--- src/rtl/lvds_tx_pkg.sv ---
// Shared types and constants for the LVDS transmit lane scheduler.
package lvds_tx_pkg;

    typedef enum logic [1:0] {
        WAIT_LOCK,
        SER_RST,
        IDLE,
        RUN
    } lvds_state_t;

    localparam int LANE_BITS = 7;

    // Lowest colour bit carried by lanes 0..2, and by the two-bit fields of lane 3.
    localparam int VESA_MAIN_LO   = 0;
    localparam int VESA_EXTRA_LO  = 6;
    localparam int JEIDA_MAIN_LO  = 2;
    localparam int JEIDA_EXTRA_LO = 0;

    localparam logic [LANE_BITS-1:0] BLANK_WORD = 7'b000_0000;

    function automatic int max3(input int a, input int b, input int c);
        int m;
        m = (a > b) ? a : b;
        return (m > c) ? m : c;
    endfunction

endpackage

--- src/rtl/lvds_lane_map.sv ---
// One channel: 24-bit RGB plus {de,vs,hs} packed into LANES 7-bit lane words.
module lvds_lane_map
    import lvds_tx_pkg::*;
#(
    parameter int LANES = 4,
    parameter int JEIDA = 0
) (
    input  logic [23:0]                pix,
    input  logic [2:0]                 ctrl,
    output logic [LANES*LANE_BITS-1:0] word
);

    // RGB666 carries colour MSBs, which is the JEIDA layout for lanes 0..2.
    localparam int MLO = (JEIDA != 0 || LANES == 3) ? JEIDA_MAIN_LO : VESA_MAIN_LO;
    localparam int XLO = (JEIDA != 0) ? JEIDA_EXTRA_LO : VESA_EXTRA_LO;

    logic [7:0] r, g, b;

    assign r = pix[23:16];
    assign g = pix[15:8];
    assign b = pix[7:0];

    assign word[6:0]   = {g[MLO], r[MLO +: 6]};
    assign word[13:7]  = {b[MLO +: 2], g[MLO+1 +: 5]};
    assign word[20:14] = {ctrl, b[MLO+2 +: 4]};

    generate
        if (LANES == 4) begin : g_l3
            assign word[27:21] = {1'b0, b[XLO +: 2], g[XLO +: 2], r[XLO +: 2]};
        end
    endgenerate

endmodule

--- src/rtl/lvds_tx_lane_sched.sv ---
// Start-up sequencer, skid buffer and lane mapper feeding the 7:1 LVDS serializers.
module lvds_tx_lane_sched
    import lvds_tx_pkg::*;
#(
    parameter int CH       = 2,
    parameter int LANES    = 4,
    parameter int JEIDA    = 0,
    parameter int LOCK_CYC = 1024,
    parameter int SRST_CYC = 16,
    parameter int IDLE_CYC = 4096
) (
    input  logic                        sclk,
    input  logic                        reset_n,
    input  logic                        pll_lock,
    input  logic [CH*24-1:0]            pix_data,
    input  logic [CH*3-1:0]             pix_ctrl,
    input  logic                        pix_valid,
    output logic                        pix_ready,
    output logic [CH*LANES*LANE_BITS-1:0] lane_word,
    output logic                        ser_reset,
    output logic                        link_up,
    output logic                        underflow
);

    localparam int W       = CH*LANES*LANE_BITS;
    localparam int BW      = CH*27;
    localparam int CNT_MAX = max3(LOCK_CYC, SRST_CYC, IDLE_CYC);
    localparam int CW      = $clog2(CNT_MAX + 1);

    localparam logic [CW-1:0] LOCK_LAST = CW'(LOCK_CYC - 1);
    localparam logic [CW-1:0] SRST_LAST = CW'(SRST_CYC - 1);
    localparam logic [CW-1:0] IDLE_LAST = CW'(IDLE_CYC - 1);
    localparam logic [CW-1:0] CNT_TOP   = CW'(CNT_MAX);

    logic [1:0]    lock_sync;
    logic          lock_s;
    lvds_state_t   state, state_n;
    logic [CW-1:0] cnt, cnt_n, cnt_inc;

    logic [BW-1:0] buf_q [2];
    logic          rd_ptr, wr_ptr;
    logic [1:0]    count, count_n;
    logic          run_ok, push, pop;
    logic [BW-1:0] head;
    logic [W-1:0]  mapped;

    always_ff @(posedge sclk or negedge reset_n) begin
        if (!reset_n) lock_sync <= 2'b00;
        else          lock_sync <= {lock_sync[0], pll_lock};
    end
    assign lock_s = lock_sync[1];

    always_ff @(posedge sclk or negedge reset_n) begin
        if (!reset_n) begin
            state <= WAIT_LOCK;
            cnt   <= '0;
        end else begin
            state <= state_n;
            cnt   <= cnt_n;
        end
    end

    always_comb begin
        state_n = state;
        cnt_n   = cnt;
        cnt_inc = (cnt == CNT_TOP) ? cnt : cnt + CW'(1);
        if (!lock_s) begin
            state_n = WAIT_LOCK;
            cnt_n   = '0;
        end else begin
            case (state)
                WAIT_LOCK: if (cnt == LOCK_LAST) begin state_n = SER_RST; cnt_n = '0; end
                           else cnt_n = cnt_inc;
                SER_RST:   if (cnt == SRST_LAST) begin state_n = IDLE; cnt_n = '0; end
                           else cnt_n = cnt_inc;
                IDLE:      if (cnt == IDLE_LAST) begin state_n = RUN; cnt_n = '0; end
                           else cnt_n = cnt_inc;
                default:   cnt_n = cnt;
            endcase
        end
    end

    assign ser_reset = (state == WAIT_LOCK) || (state == SER_RST);
    assign link_up   = (state == RUN);

    // A lock drop seen in RUN blanks and flushes on the same edge the FSM leaves RUN.
    assign run_ok = (state == RUN) && lock_s;
    assign push   = run_ok && pix_valid && pix_ready;
    assign pop    = run_ok && (count != 2'd0);

    always_comb begin
        count_n = count;
        if (!run_ok)           count_n = 2'd0;
        else if (push && !pop) count_n = count + 2'd1;
        else if (pop && !push) count_n = count - 2'd1;
    end

    always_ff @(posedge sclk or negedge reset_n) begin
        if (!reset_n) begin
            rd_ptr <= 1'b0;
            wr_ptr <= 1'b0;
            count  <= 2'd0;
        end else if (!run_ok) begin
            rd_ptr <= 1'b0;
            wr_ptr <= 1'b0;
            count  <= 2'd0;
        end else begin
            if (push) wr_ptr <= ~wr_ptr;
            if (pop)  rd_ptr <= ~rd_ptr;
            count <= count_n;
        end
    end

    always_ff @(posedge sclk) begin
        if (push) buf_q[wr_ptr] <= {pix_ctrl, pix_data};
    end

    assign head = buf_q[rd_ptr];

    generate
        for (genvar c = 0; c < CH; c++) begin : g_ch
            lvds_lane_map #(.LANES(LANES), .JEIDA(JEIDA)) u_map (
                .pix  (head[c*24 +: 24]),
                .ctrl (head[CH*24 + c*3 +: 3]),
                .word (mapped[c*LANES*LANE_BITS +: LANES*LANE_BITS])
            );
        end
    endgenerate

    always_ff @(posedge sclk or negedge reset_n) begin
        if (!reset_n) begin
            lane_word <= {CH*LANES{BLANK_WORD}};
            underflow <= 1'b0;
            pix_ready <= 1'b0;
        end else begin
            lane_word <= pop ? mapped : {CH*LANES{BLANK_WORD}};
            underflow <= run_ok && (count == 2'd0);
            pix_ready <= (state_n == RUN) && (count_n != 2'd2);
        end
    end

endmodule

--- config.mk ---
export PLATFORM = asap7
export DESIGN_NAME = lvds_tx_lane_sched
export DESIGN_NICKNAME = d
export VERILOG_FILES = /design/src/rtl/lvds_tx_pkg.sv /design/src/rtl/lvds_lane_map.sv /design/src/rtl/lvds_tx_lane_sched.sv
export SDC_FILE = /design/constraint.sdc
export NUM_CORES = 1
export LEC_CHECK = 0
export BUFFER_PORTS_ARGS = -buffer_cell BUFx2_ASAP7_75t_R
export CAP_MARGIN = 25
export CORE_MARGIN = 0.5
export CORE_UTILIZATION = 50
export CORNER = TC
export CTS_BUF_LIST = BUFx8_ASAP7_75t_R
export CTS_CLUSTER_SIZE = 12
export DETAILED_ROUTE_END_ITERATION = 7
export PLACE_DENSITY = 0.72
export SKIP_CTS_REPAIR_TIMING = 1
export SLEW_MARGIN = 10
export SYNTH_ARGS = -nofsm -noshare
export SYNTH_HDL_FRONTEND = slang
export SYNTH_SLANG_ARGS = --single-unit
--- constraint.sdc ---
# times in ps, capacitances in fF
create_clock -name sclk -period 368 [get_ports sclk]
set_input_delay 0 -clock sclk [delete_from_list [all_inputs] [get_ports sclk]]
set_output_delay 0 -clock sclk [all_outputs]
set_load 2 [all_outputs]
## Word level (Yosys, flattened, before mapping)

Memory sizes are Yosys's and may differ from the RTL's.
Index checks and enable logic that the tools add are counted.

- Memories kept: 1
- Output and inout bits: 60
- Word-level logic and storage cells: 63
- Input bits: 58
- Register bits: 78
- Memory bits (writable): 108

Memory list:

| memory | words | bits a word | rd ports | clocked after memory_dff | wr ports | RTL line | RTL |
|---|---|---|---|---|---|---|---|
| buf_q | 2 | 54 | 1 | 0 | 1 | lvds_tx_lane_sched.sv:40 | `logic [BW-1:0] buf_q [2];` |

- Reduce and logical (&&, ||, !) cells: 14
- Add/subtract/negate cells: 3
- Bitwise operators: 2
- Mux-type cells: 22
- Equal/unequal tests: 12

Operators with widths:

| cell | count |
|---|---|
| 2-to-1 mux 13 bit | 5 |
| 2-to-1 mux 55 bit | 1 |
| one-hot mux 13 bit (3 select lines) | 1 |
| 2-to-1 mux 2 bit | 8 |
| adder 13 x 1 -> 13 bit, second input constant | 1 |
| == test 13 x 10 -> 1 bit, second input constant | 1 |
| == test 13 x 12 -> 1 bit, second input constant | 1 |
| == test 13 bit, second input constant | 1 |
| == test 13 x 4 -> 1 bit, second input constant | 1 |
| logical AND 1 bit | 8 |
| == test 2 bit, second input constant | 3 |
| 2-to-1 mux 1 bit | 6 |
| one-hot mux 2 bit (3 select lines) | 1 |
| logical NOT 2 bit | 2 |
| inequality test 2 x 1 -> 1 bit, second input constant | 2 |
| inequality test 4 x 1 -> 1 bit, second input constant | 1 |
| adder 2 x 1 -> 2 bit, second input constant | 1 |
| == test 2 x 1 -> 1 bit, second input constant | 1 |
| logical NOT 1 bit | 2 |
| inequality test 2 bit, second input constant | 1 |
| NOT 1 bit | 2 |
| nonzero test 2 bit | 1 |
| subtractor 2 x 1 -> 2 bit, second input constant | 1 |
| logical OR 1 bit | 1 |

## Depth between registers and ports, before layout

Gate-level depths: netlist (run 1).

- Word-level depth: 11
- Depth in mapped cells: 7
- Depth with buffers taken out: 5

## Hierarchy

A second synthesis (run 1) with hierarchy kept.

- Cells, all modules: 872
- Area total of the unflattened synthesis: 116.975 µm²

By module, submodules not included:

| module | area an instance (µm²) | seq. area each (µm²) | times used | cells each |
|---|---|---|---|---|
| lvds_tx_lane_sched | 112.805 | 61.440 | 1 | 814 |
| lvds_lane_map | 2.085 | 0.000 | 2 | 29 |

## Worst setup path before layout (run 1)

Ideal clock, no wire load.

- Kind: register -> register
- Start: register state[1]
- End: memory buf_q[0][0] in the netlist's numbering
- Arrival: 260.0 ps
- Setup time: 19.9 ps
- Slack: 88.2 ps
- Clock period less this slack: 279.8 ps
- Stages on the path, launching flop included: 8
- Required time: 348.1 ps
- Buffers on the path: 4
- Cell sequence: DFFASRHQNx1 > BUFx6f > NOR3x2 > AND4x1 > BUFx3 > BUFx3 > BUFx3 > AO21x1

- Longest elaborated chain between the ends: 6

RTL lines:

| element | RTL line | RTL |
|---|---|---|
| start: declaration | lvds_tx_lane_sched.sv:37 | `lvds_state_t state, state_n;` |
| start signal: assignment | lvds_tx_lane_sched.sv:58 | `state <= state_n;` |
| == test 2 bit | lvds_tx_lane_sched.sv:87 | `assign run_ok = (state == RUN) && lock_s;` |
| logical AND 1 bit | lvds_tx_lane_sched.sv:87 |  |
| logical AND 1 bit (2 in a row) | lvds_tx_lane_sched.sv:88 | `assign push = run_ok && pix_valid && pix_ready;` |
| 2-to-1 mux 1 bit | lvds_tx_lane_sched.sv:115 | `if (push) buf_q[wr_ptr] <= {pix_ctrl, pix_data};` |
| 2-to-1 mux 1 bit (implied by the code) | lvds_tx_lane_sched.sv:115 |  |
| end: declaration | lvds_tx_lane_sched.sv:40 |  |

No other way between the ends.

## Final worst setup path (run 1)

- Start: register state[0]
- End: memory buf_q[0][14] in the netlist's numbering

Same word-level chain as after synthesis.

==> flow_metrics.py, run 1 <==
metrics = {
    "worst_setup_path": {
        "r2r_end": "buf_q[0][14]",
        "crit_required_ps": 426,
        "worstSetupPathType": "flop to flop",
        "cp.arrival_ps": 436,
        "cp_max_fo": 74,
        "rrSetupSlack_ps": -10,
        "cp-start-kind": "flop",
        "r2r-start": "state[0]",
        "r2r_cells": 6,
        "end_kind": "flop",
    },
    "drt": {
        "top_layer_used": "M5",
        "dr_wl_m3_microns": 975,
        "antenna_left": 0,
        "drt_iter0_markers": 118,
        "first_pass_iters": 4,
        "routed_via_density": 6.038,
        "num_vias": 7457,
        "drc": 0,
        "m2Wirelength_microns": 733,
        "wl_per_cell_microns": 1.549,
        "m4_wirelength_microns": 156,
        "routed_wl_mm": 1.913,
    },
    "placed_design": {
        "placedCellCount": 1031,
        "pre_cts_ws_ps": 52.47,
        "port_buffers": 115,
        "place_congestion": 0.5290,
        "dp_hpwl_mm": 1.186,
    },
    "floorplanning": {
        "initial_core_util_pct": 50.89,
        "std_cell_rows": 54,
        "die-area_sq_um": 248.4,
        "die_h_microns": 15.76,
        "io_pins": 118,
        "core-area_sq_um": 214.2,
        "fp.dieW_microns": 15.76,
    },
    "synth": {
        "synthArstFlopShare_pct": 41.62,
        "ys_types": 33,
        "yosys_most_used_dff": "DFFHQNx1",
        "avgSynthCellArea_sq_um": 0.1428,
        "ys_seq_elements": 185,
        "syn_area_sq_um": 109.0,
        "yosysWarnings": 1,
        "seq_area_frac_synth_pct": 55.69,
        "synth_cells": 763,
    },
    "sta": {
        "final.min_clock_period_ps": 378.0,
        "setup_slack_ps": -10.03,
        "fin_crit_sh_pct": 102.7,
        "worst_slew_pin_slew_ps": 229.9,
        "fmax_mhz": 2645,
        "hold_viol": 0,
        "drv_slew": 0,
        "finalSetupTns_ps": -92.85,
        "fin_skew_ps": 5.399,
        "setup_viol": 14,
        "max-slew-margin-rel_pct": 28.17,
    },
    "clock_tree": {
        "clock_latency_ps": 66,
        "clk_path_buf_depth": 2,
        "tritoncts": "done",
        "cts_buffers": 17,
        "cts_root_buf": "BUFx8",
        "htreeDepth": 4,
        "clk_pin_slew_ps": 20,
        "cts.sinks": 185,
    },
    "global_route": {
        "grt_pass1_wl_mm": 2.888,
        "grt_pass1_vias": 6268,
        "overflow": 0,
        "grt_max_degree": 75,
        "grt_usage_pct": 9.063,
    },
    "finish": {
        "area_delta_synth_final_pct": 28.32,
        "utilization_pct": 65.30,
        "fin_cells": 1235,
        "most-common-layout-cells": "287 x BUFx2, 122 x INVx1, 108 x DFFHQNx1",
        "antenna_cells": 0,
        "layout-drive-gt1-share_pct": 42.15,
        "final_common_cell": "BUFx2",
        "nNetsFinal": 1172,
    },
    "power_and_ir_drop": {
        "peakVddDrop_mv": 3.164,
        "finalPower_mw": 0.9704,
        "cellLeakagePower_nw": 129.5,
        "p_per_area_nw_per_um2": 6940,
    },
    "worst_hold_path": {
        "hold_depth": 4,
        "min_path_type": "input port to flop",
        "min_from": "pix_valid",
        "hold_end": "count[1]",
    },
    "status": {
        "status": "finished with violations",
        "violations": "negative setup slack",
    },
    "flow_run": {
        "maxCapViolCount": 0,
    },
}
## worst max-delay path by stage
| stage | startpoint | endpoint | slack (ps) | cells after the start |
|---|---|---|---|---|
| 2_1_floorplan | state[1] | buf_q[0][0] | 88 | 7 |
| 3_3_place_gp | state[0] | buf_q[0][8] | 60 | 5 |
| 3_5_place_dp | state[0] | buf_q[0][52] | 52 | 5 |
| 4_1_cts | state[0] | buf_q[0][52] | 48 | 5 |
| 5_1_grt | state[0] | buf_q[0][14] | -9 | 6 |
| 6_report | state[0] | buf_q[0][14] | -10 | 6 |
## Yosys cell counts, types with 4 or more instances
cell	n	area [sq um]
DFFASRHQNx1	77	29.19
AO21x1	105	9.185
AOI21x1	6	0.6998
OA21x2	6	0.6124
AND3x1	5	0.4374
INVx1	122	5.336
XNOR2x2	7	1.123
NOR2x1	55	4.811
BUFx2	39	2.843
OA211x2	59	6.882
NAND2x1	69	6.036
BUFx3	4	0.3499
DFFHQNx1	108	31.49
OR3x1	10	0.8748
OR2x2	5	0.4374
AND2x2	59	5.161
OR4x1	4	0.4082
## metrics by stage
step                instance area (sq um)  hold WS (ps)
floorplan                           112.3        -21.16
global placement                    121.7         5.407
detailed placement                  121.7         5.462
CTS                                 127.3        -67.06
global route                        139.8         1.891
finish                              139.8         1.217
## kinds of logic (layout without fill, tap and decap cells)
group,after synthesis,after routing,share of synthesized area (%)
AOI/OAI and AO/OA,181,181,16.62
xor gates and xnor gates,9,9,1.338
buffers and inverters,168,455,8.229
DFF,185,185,55.69
other,2,79,0.08028
and+or+nand+nor,218,218,18.05
## flip-flops by register name (all words and copies together) (netlist names)
| signal | flops |
|---|---|
| buf_q | 108 |
| cnt | 13 |
| count | 2 |
| lane_word | 54 |
| lock_sync | 2 |
| pix_ready | 1 |
| rd_ptr | 1 |
| state | 2 |
| underflow | 1 |
| wr_ptr | 1 |
## critical path: stages (launching register included)
cell	delay (ps)
DFFASRHQNx1	105
NOR3x2	41
AND4x1	42
BUFx6f	36
NOR2x1	32
AO21x1	28
BUFx2	20
## layout make-up
| type | count | area [sq um] |
|---|---|---|
| Fill cell | 1109 | 74.31 |
| Sequential cell | 185 | 60.68 |
| Multi-Input combinational cell | 408 | 39.23 |
| Timing Repair Buffer | 301 | 22.38 |
| Inverter | 122 | 5.336 |
| Clock buffer | 20 | 3.499 |
| Tie cell | 79 | 3.455 |
| Tap cell | 108 | 3.149 |
| Clock inverter | 12 | 2.100 |
## power breakdown
part           internal (mW)  switching (mW)
Sequential             0.481         0.00159
Combinational         0.0259          0.0234
Clock                  0.205           0.233
Total                  0.713           0.258
## layer usage
layer / vias up / track usage [%]
M7: - / 0
M3: 367 / 18.18
M1: 3036 / -
M5: 0 / 2.220
M4: 72 / 2.958
M6: 0 / 0
M2: 3982 / 21.15
Note: power is estimated with default switching activity, not from simulation.
==> run 2: changes to the inputs <==
CORE_ASPECT_RATIO = 0.6   (was not set)
SKIP_LAST_GASP = 1   (was not set)
==> flow_metrics.py, run 2 (same netlist as run 1, synthesis figures left out) <==
metrics = {
    "sta": {
        "final.min_clock_period_ps": 310.9,
        "drv_slew": 0,
        "fmax_mhz": 3216,
        "hold_viol": 0,
        "fin_crit_sh_pct": 84.49,
        "finalSetupTns_ps": 0,
        "worst_slew_pin_slew_ps": 195.9,
        "max-slew-margin-rel_pct": 38.79,
        "setup_viol": 0,
        "fin_skew_ps": 10.43,
        "rsz0062_at_grt": "false",
    },
    "clock_tree": {
        "htreeDepth": 4,
        "clock_latency_ps": 70,
        "cts_root_buf": "BUFx8",
        "tritoncts": "done",
        "clk_pin_slew_ps": 19,
        "clk_path_buf_depth": 2,
        "cts_buffers": 17,
        "cts.sinks": 185,
    },
    "drt": {
        "routed_via_density": 6.232,
        "first_pass_iters": 4,
        "antenna_left": 0,
        "num_vias": 7603,
        "wl_per_cell_microns": 1.630,
        "drc": 0,
        "routed_wl_mm": 1.989,
        "drt_iter0_markers": 168,
    },
    "finish": {
        "antenna_cells": 0,
        "layout-drive-gt1-share_pct": 42.43,
        "largest_register_ff_count": 108,
        "most-common-layout-cells": "293 x BUFx2, 124 x INVx1, 108 x DFFHQNx1",
        "top_register": "buf_q",
        "final_common_cell": "BUFx2",
        "fin_cells": 1220,
        "reg.largest.list": "buf_q (108), lane_word (54), cnt (13)",
        "area_delta_synth_final_pct": 27.52,
        "nNetsFinal": 1181,
    },
    "worst_setup_path": {
        "cp_slowest_cell": "DFFASRHQNx1",
        "cp.arrival_ps": 373,
        "crit_required_ps": 430,
        "cp_max_fo": 54,
        "r2r-start": "state[0]",
        "max_stage_delay_ps": 61,
        "end_kind": "flop",
        "cp_cell_sequence": "BUFx3 > NOR3x2 > AND4x1 > BUFx6f > NOR2x1 > AO21x1 > BUFx2",
        "rrSetupSlack_ps": 57,
        "r2r_cells": 7,
        "cp-start-kind": "flop",
        "r2r_end": "buf_q[0][5]",
        "crit_family": "simple AND/OR/NAND/NOR gates",
        "crit_buf_inv": 3,
        "worstSetupPathType": "flop to flop",
    },
    "global_route": {
        "grt_pass1_vias": 6155,
        "grt_usage_pct": 9.339,
        "grt_pass1_wl_mm": 2.921,
        "grt_max_degree": 59,
        "overflow": 0,
    },
    "floorplanning": {
        "die-area_sq_um": 249.4,
        "die_h_microns": 12.44,
        "initial_core_util_pct": 50.55,
        "io_pins": 118,
        "std_cell_rows": 42,
        "fp.dieW_microns": 20.06,
        "core-area_sq_um": 215.6,
    },
    "power_and_ir_drop": {
        "cellLeakagePower_nw": 129.7,
        "p_per_area_nw_per_um2": 6695,
        "peakVddDrop_mv": 3.645,
    },
    "flow_run": {
        "maxCapViolCount": 0,
    },
    "placed_design": {
        "dp_hpwl_mm": 1.242,
        "placedCellCount": 1010,
        "port_buffers": 115,
        "place_congestion": 0.5468,
    },
    "status": {
        "status": "finished, final reports clean",
    },
    "worst_hold_path": {
        "hold_end": "buf_q[1][53]",
        "hold_depth": 5,
        "min_path_type": "input port to flop",
        "min_from": "pix_ctrl[5]",
    },
}
run 2: layer usage:
metal	GRT usage, %	vias up	routed length [microns]
M3	16.62	420	927
M1	-	3054	-
M2	22.92	4056	809
M6	0	0	0
M7	0	-	0
M4	4.692	73	216
M5	1.919	0	36
run 2: worst max path at each step:
stage / start / end / slack, ps / cells past startpoint
after floorplan: state[1] / buf_q[0][0] / 88 / 7
after global placement: state[0] / buf_q[0][18] / 89 / 6
after detailed placement: cnt[1] / cnt[12] / 86 / 5
after CTS: state[0] / buf_q[0][22] / 84 / 6
after global routing: state[0] / buf_q[0][50] / 42 / 7
final: state[0] / buf_q[0][5] / 57 / 7
run 2: layout make-up:
type                    count  area, sq um
flip-flops and latches    185        60.68
clock inverters            14        1.225
clock buffers              18        3.149
inverters                 122        5.336
tie cells                  79        3.455
well taps                  84        2.449
fillers                  1094        76.59
repair buffers            310        23.43
multi-input cells         408        39.23
run 2: metrics by stage:
stage	power [mW]	cell area [sq um]	util, %	hold slack (ps)	setup slack (ps)
final	0.9303	139.0	64.47	1.682	57.09
after global routing	0.9531	139.0	64.47	0.1383	42.18
after CTS	0.9125	126.0	58.45	-64.40	83.84
after detailed placement	0.5319	121.6	56.42	6.998	85.87
after global placement	0.5299	121.0	56.12	6.609	89.35
after floorplan	0.5108	112.3	-	-21.16	88.19
run 2: power by group:
group,internal (mW),leakage [nW],switching [mW]
clock network,0.180,5.36,0.213
logic,0.0285,90.3,0.0249
registers,0.483,34.1,0.00135
total,0.691,130,0.239
run 2: worst register-to-register path, delay by kind of cell, from the launching register on:
family / cells / stage delay, ps
simple gates: 3 / 132
buf+inv: 3 / 92
flops: 1 / 61
compound gates: 1 / 26
==> run 3: changes to the inputs <==
clock period = 290 ps   (was 368 ps; I/O delays follow)
==> flow_metrics.py, run 3 (same netlist as run 1, synthesis figures left out) <==
metrics = {
    "sta": {
        "fmax_mhz": 3178,
        "final.min_clock_period_ps": 314.7,
        "fin_skew_ps": 7.637,
        "hold_viol": 0,
        "rsz0062_at_grt": "true",
        "setup_viol": 15,
        "drv_slew": 0,
        "setup_slack_ps": -24.69,
        "fin_crit_sh_pct": 108.5,
        "max-slew-margin-rel_pct": 50.88,
        "worst_slew_pin_slew_ps": 157.2,
    },
    "power_and_ir_drop": {
        "p_seq_share_pct": 51.6,
        "swShare_pct": 26.61,
        "power.internal_mw": 0.8717,
        "p_per_area_nw_per_um2": 8468,
        "clkPwrFrac_pct": 42.4,
        "peakVddDrop_mv": 4.093,
        "p_switching_mw": 0.3160,
        "comb_power_share_pct": 6.0,
        "cellLeakagePower_nw": 131.7,
    },
    "worst_setup_path": {
        "r2r_cells": 6,
        "crit_buf_inv": 2,
        "max_stage_delay_ps": 82,
        "startpoint": "lock_sync[1]",
        "crit_family": "simple AND/OR/NAND/NOR gates",
        "worstSetupPathType": "flop to flop",
        "crit_required_ps": 352,
        "cp-start-kind": "flop",
        "cp_slowest_cell": "DFFASRHQNx1",
        "cp.arrival_ps": 377,
        "end_kind": "flop",
        "r2r-start": "lock_sync[1]",
        "path_depth": 6,
        "cp_max_fo": 66,
        "cp_cell_sequence": "NOR3x2 > AND4x1 > BUFx12 > NOR2x1 > AO21x1 > BUFx2",
    },
    "floorplanning": {
        "die-area_sq_um": 249.4,
        "die_h_microns": 12.44,
        "fp.dieW_microns": 20.06,
        "initial_core_util_pct": 50.55,
        "core-area_sq_um": 215.6,
        "io_pins": 118,
        "std_cell_rows": 42,
    },
    "drt": {
        "routed_wl_mm": 2.022,
        "drt_iter0_markers": 143,
        "routed_via_density": 6.317,
        "first_pass_iters": 4,
        "drc": 0,
        "antenna_left": 0,
        "wl_per_cell_microns": 1.641,
        "num_vias": 7783,
    },
    "finish": {
        "layout-drive-gt1-share_pct": 43.21,
        "reg.largest.list": "buf_q (108), lane_word (54), cnt (13)",
        "largest_register_ff_count": 108,
        "fin_cells": 1232,
        "antenna_cells": 0,
        "area_delta_synth_final_pct": 28.73,
        "most-common-layout-cells": "294 x BUFx2, 123 x INVx1, 108 x DFFHQNx1",
        "top_register": "buf_q",
        "final_common_cell": "BUFx2",
        "layout.cell_area.non_filler_sq_um": 140.3,
        "nNetsFinal": 1193,
    },
    "global_route": {
        "grt_max_degree": 93,
        "grtUsagem2_pct": 25.39,
        "overflow": 0,
        "grt_usage_pct": 9.645,
        "busiest_layer": "M2",
        "gr-usage-m3_pct": 16.11,
        "grt_pass1_wl_mm": 3.022,
        "groute.layer.m4.usage_pct": 3.776,
        "grt_pass1_vias": 6118,
    },
    "worst_hold_path": {
        "hold_depth": 5,
        "min_from": "pix_data[36]",
        "min_path_type": "input port to flop",
    },
    "status": {
        "status": "finished with violations",
        "violations": "negative setup slack",
    },
    "placed_design": {
        "placedCellCount": 1014,
        "dp_hpwl_mm": 1.245,
        "port_buffers": 115,
        "dpl_cell_area_sq_um": 121.9,
        "pre_cts_ws_ps": 11.59,
        "place_congestion": 0.5767,
    },
    "clock_tree": {
        "clk_pin_slew_ps": 21,
        "htreeDepth": 4,
        "cts_root_buf": "BUFx8",
        "cts.sinks": 185,
        "cts_buffers": 17,
        "clk_path_buf_depth": 2,
        "clock_latency_ps": 68,
        "tritoncts": "done",
    },
    "flow_run": {
        "maxCapViolCount": 0,
    },
}
==> run 3: cell types whose count changed in the layout (fill, tap and decap cells not counted), moves of 2 or more <==
cell,before,now
INVx3,6,4
BUFx3,13,21
BUFx6f,2,5
BUFx16f,2,0
INVx5,0,2
==> run 3: path summary, 6_finish.rpt <==
check,end,slack [ps]
min in group asynchronous,lane_word[38],6
max in group asynchronous,lane_word[7],245
worst max register to register,buf_q[0][51],-25
worst min register to register,lock_sync[1],46
worst max-delay path,buf_q[0][51],-25
worst min-delay path,buf_q[0][36],3
==> run 3: worst reg2reg max path: stages, from the launching register on <==
cell	delay (ps)
DFFASRHQNx1	82
NOR3x2	26
AND4x1	43
BUFx12	38
NOR2x1	73
AO21x1	27
BUFx2	20
==> run 3: per-layer routing <==
| metal | vias to the layer above | wire length, microns |
|---|---|---|
| M7 | - | 0 |
| M6 | 0 | 0 |
| M5 | 0 | 47 |
| M4 | 76 | 223 |
| M3 | 471 | 897 |
| M2 | 4158 | 854 |
| M1 | 3078 | - |
==> run 3: layout make-up <==
class,count,area [sq um]
timing repair buffer,322,24.44
clock buffer,17,2.974
clock inverter,15,1.648
fill,1074,75.28
multi-input combinational,408,39.29
tap,84,2.449
inverter,122,5.336
sequential,185,60.68
tie,79,3.455
==> run 3: per-stage QoR <==
| step | TNS (ps) | utilization [%] | hold slack, ps | power (mW) |
|---|---|---|---|---|
| after floorplan | 0 | - | -21.16 | 0.6481 |
| after global placement | 0 | 56.55 | 6.952 | 0.6739 |
| after detailed placement | 0 | 56.55 | 6.978 | 0.6737 |
| after CTS | 0 | 58.70 | -65.96 | 1.160 |
| after global routing | -108.5 | 65.08 | -0.1003 | 1.217 |
| final | -130.5 | 65.08 | 3.036 | 1.188 |
==> run 3: power by group through the flow <==
stage | logic, mW | clock network, mW | registers (mW)
finish | 0.0709 | 0.504 | 0.613
detailed placement | 0.0384 | 0 | 0.635
global route | 0.0749 | 0.530 | 0.612
floorplan | 0.0126 | 0 | 0.636
global placement | 0.0387 | 0 | 0.635
CTS | 0.0385 | 0.507 | 0.614
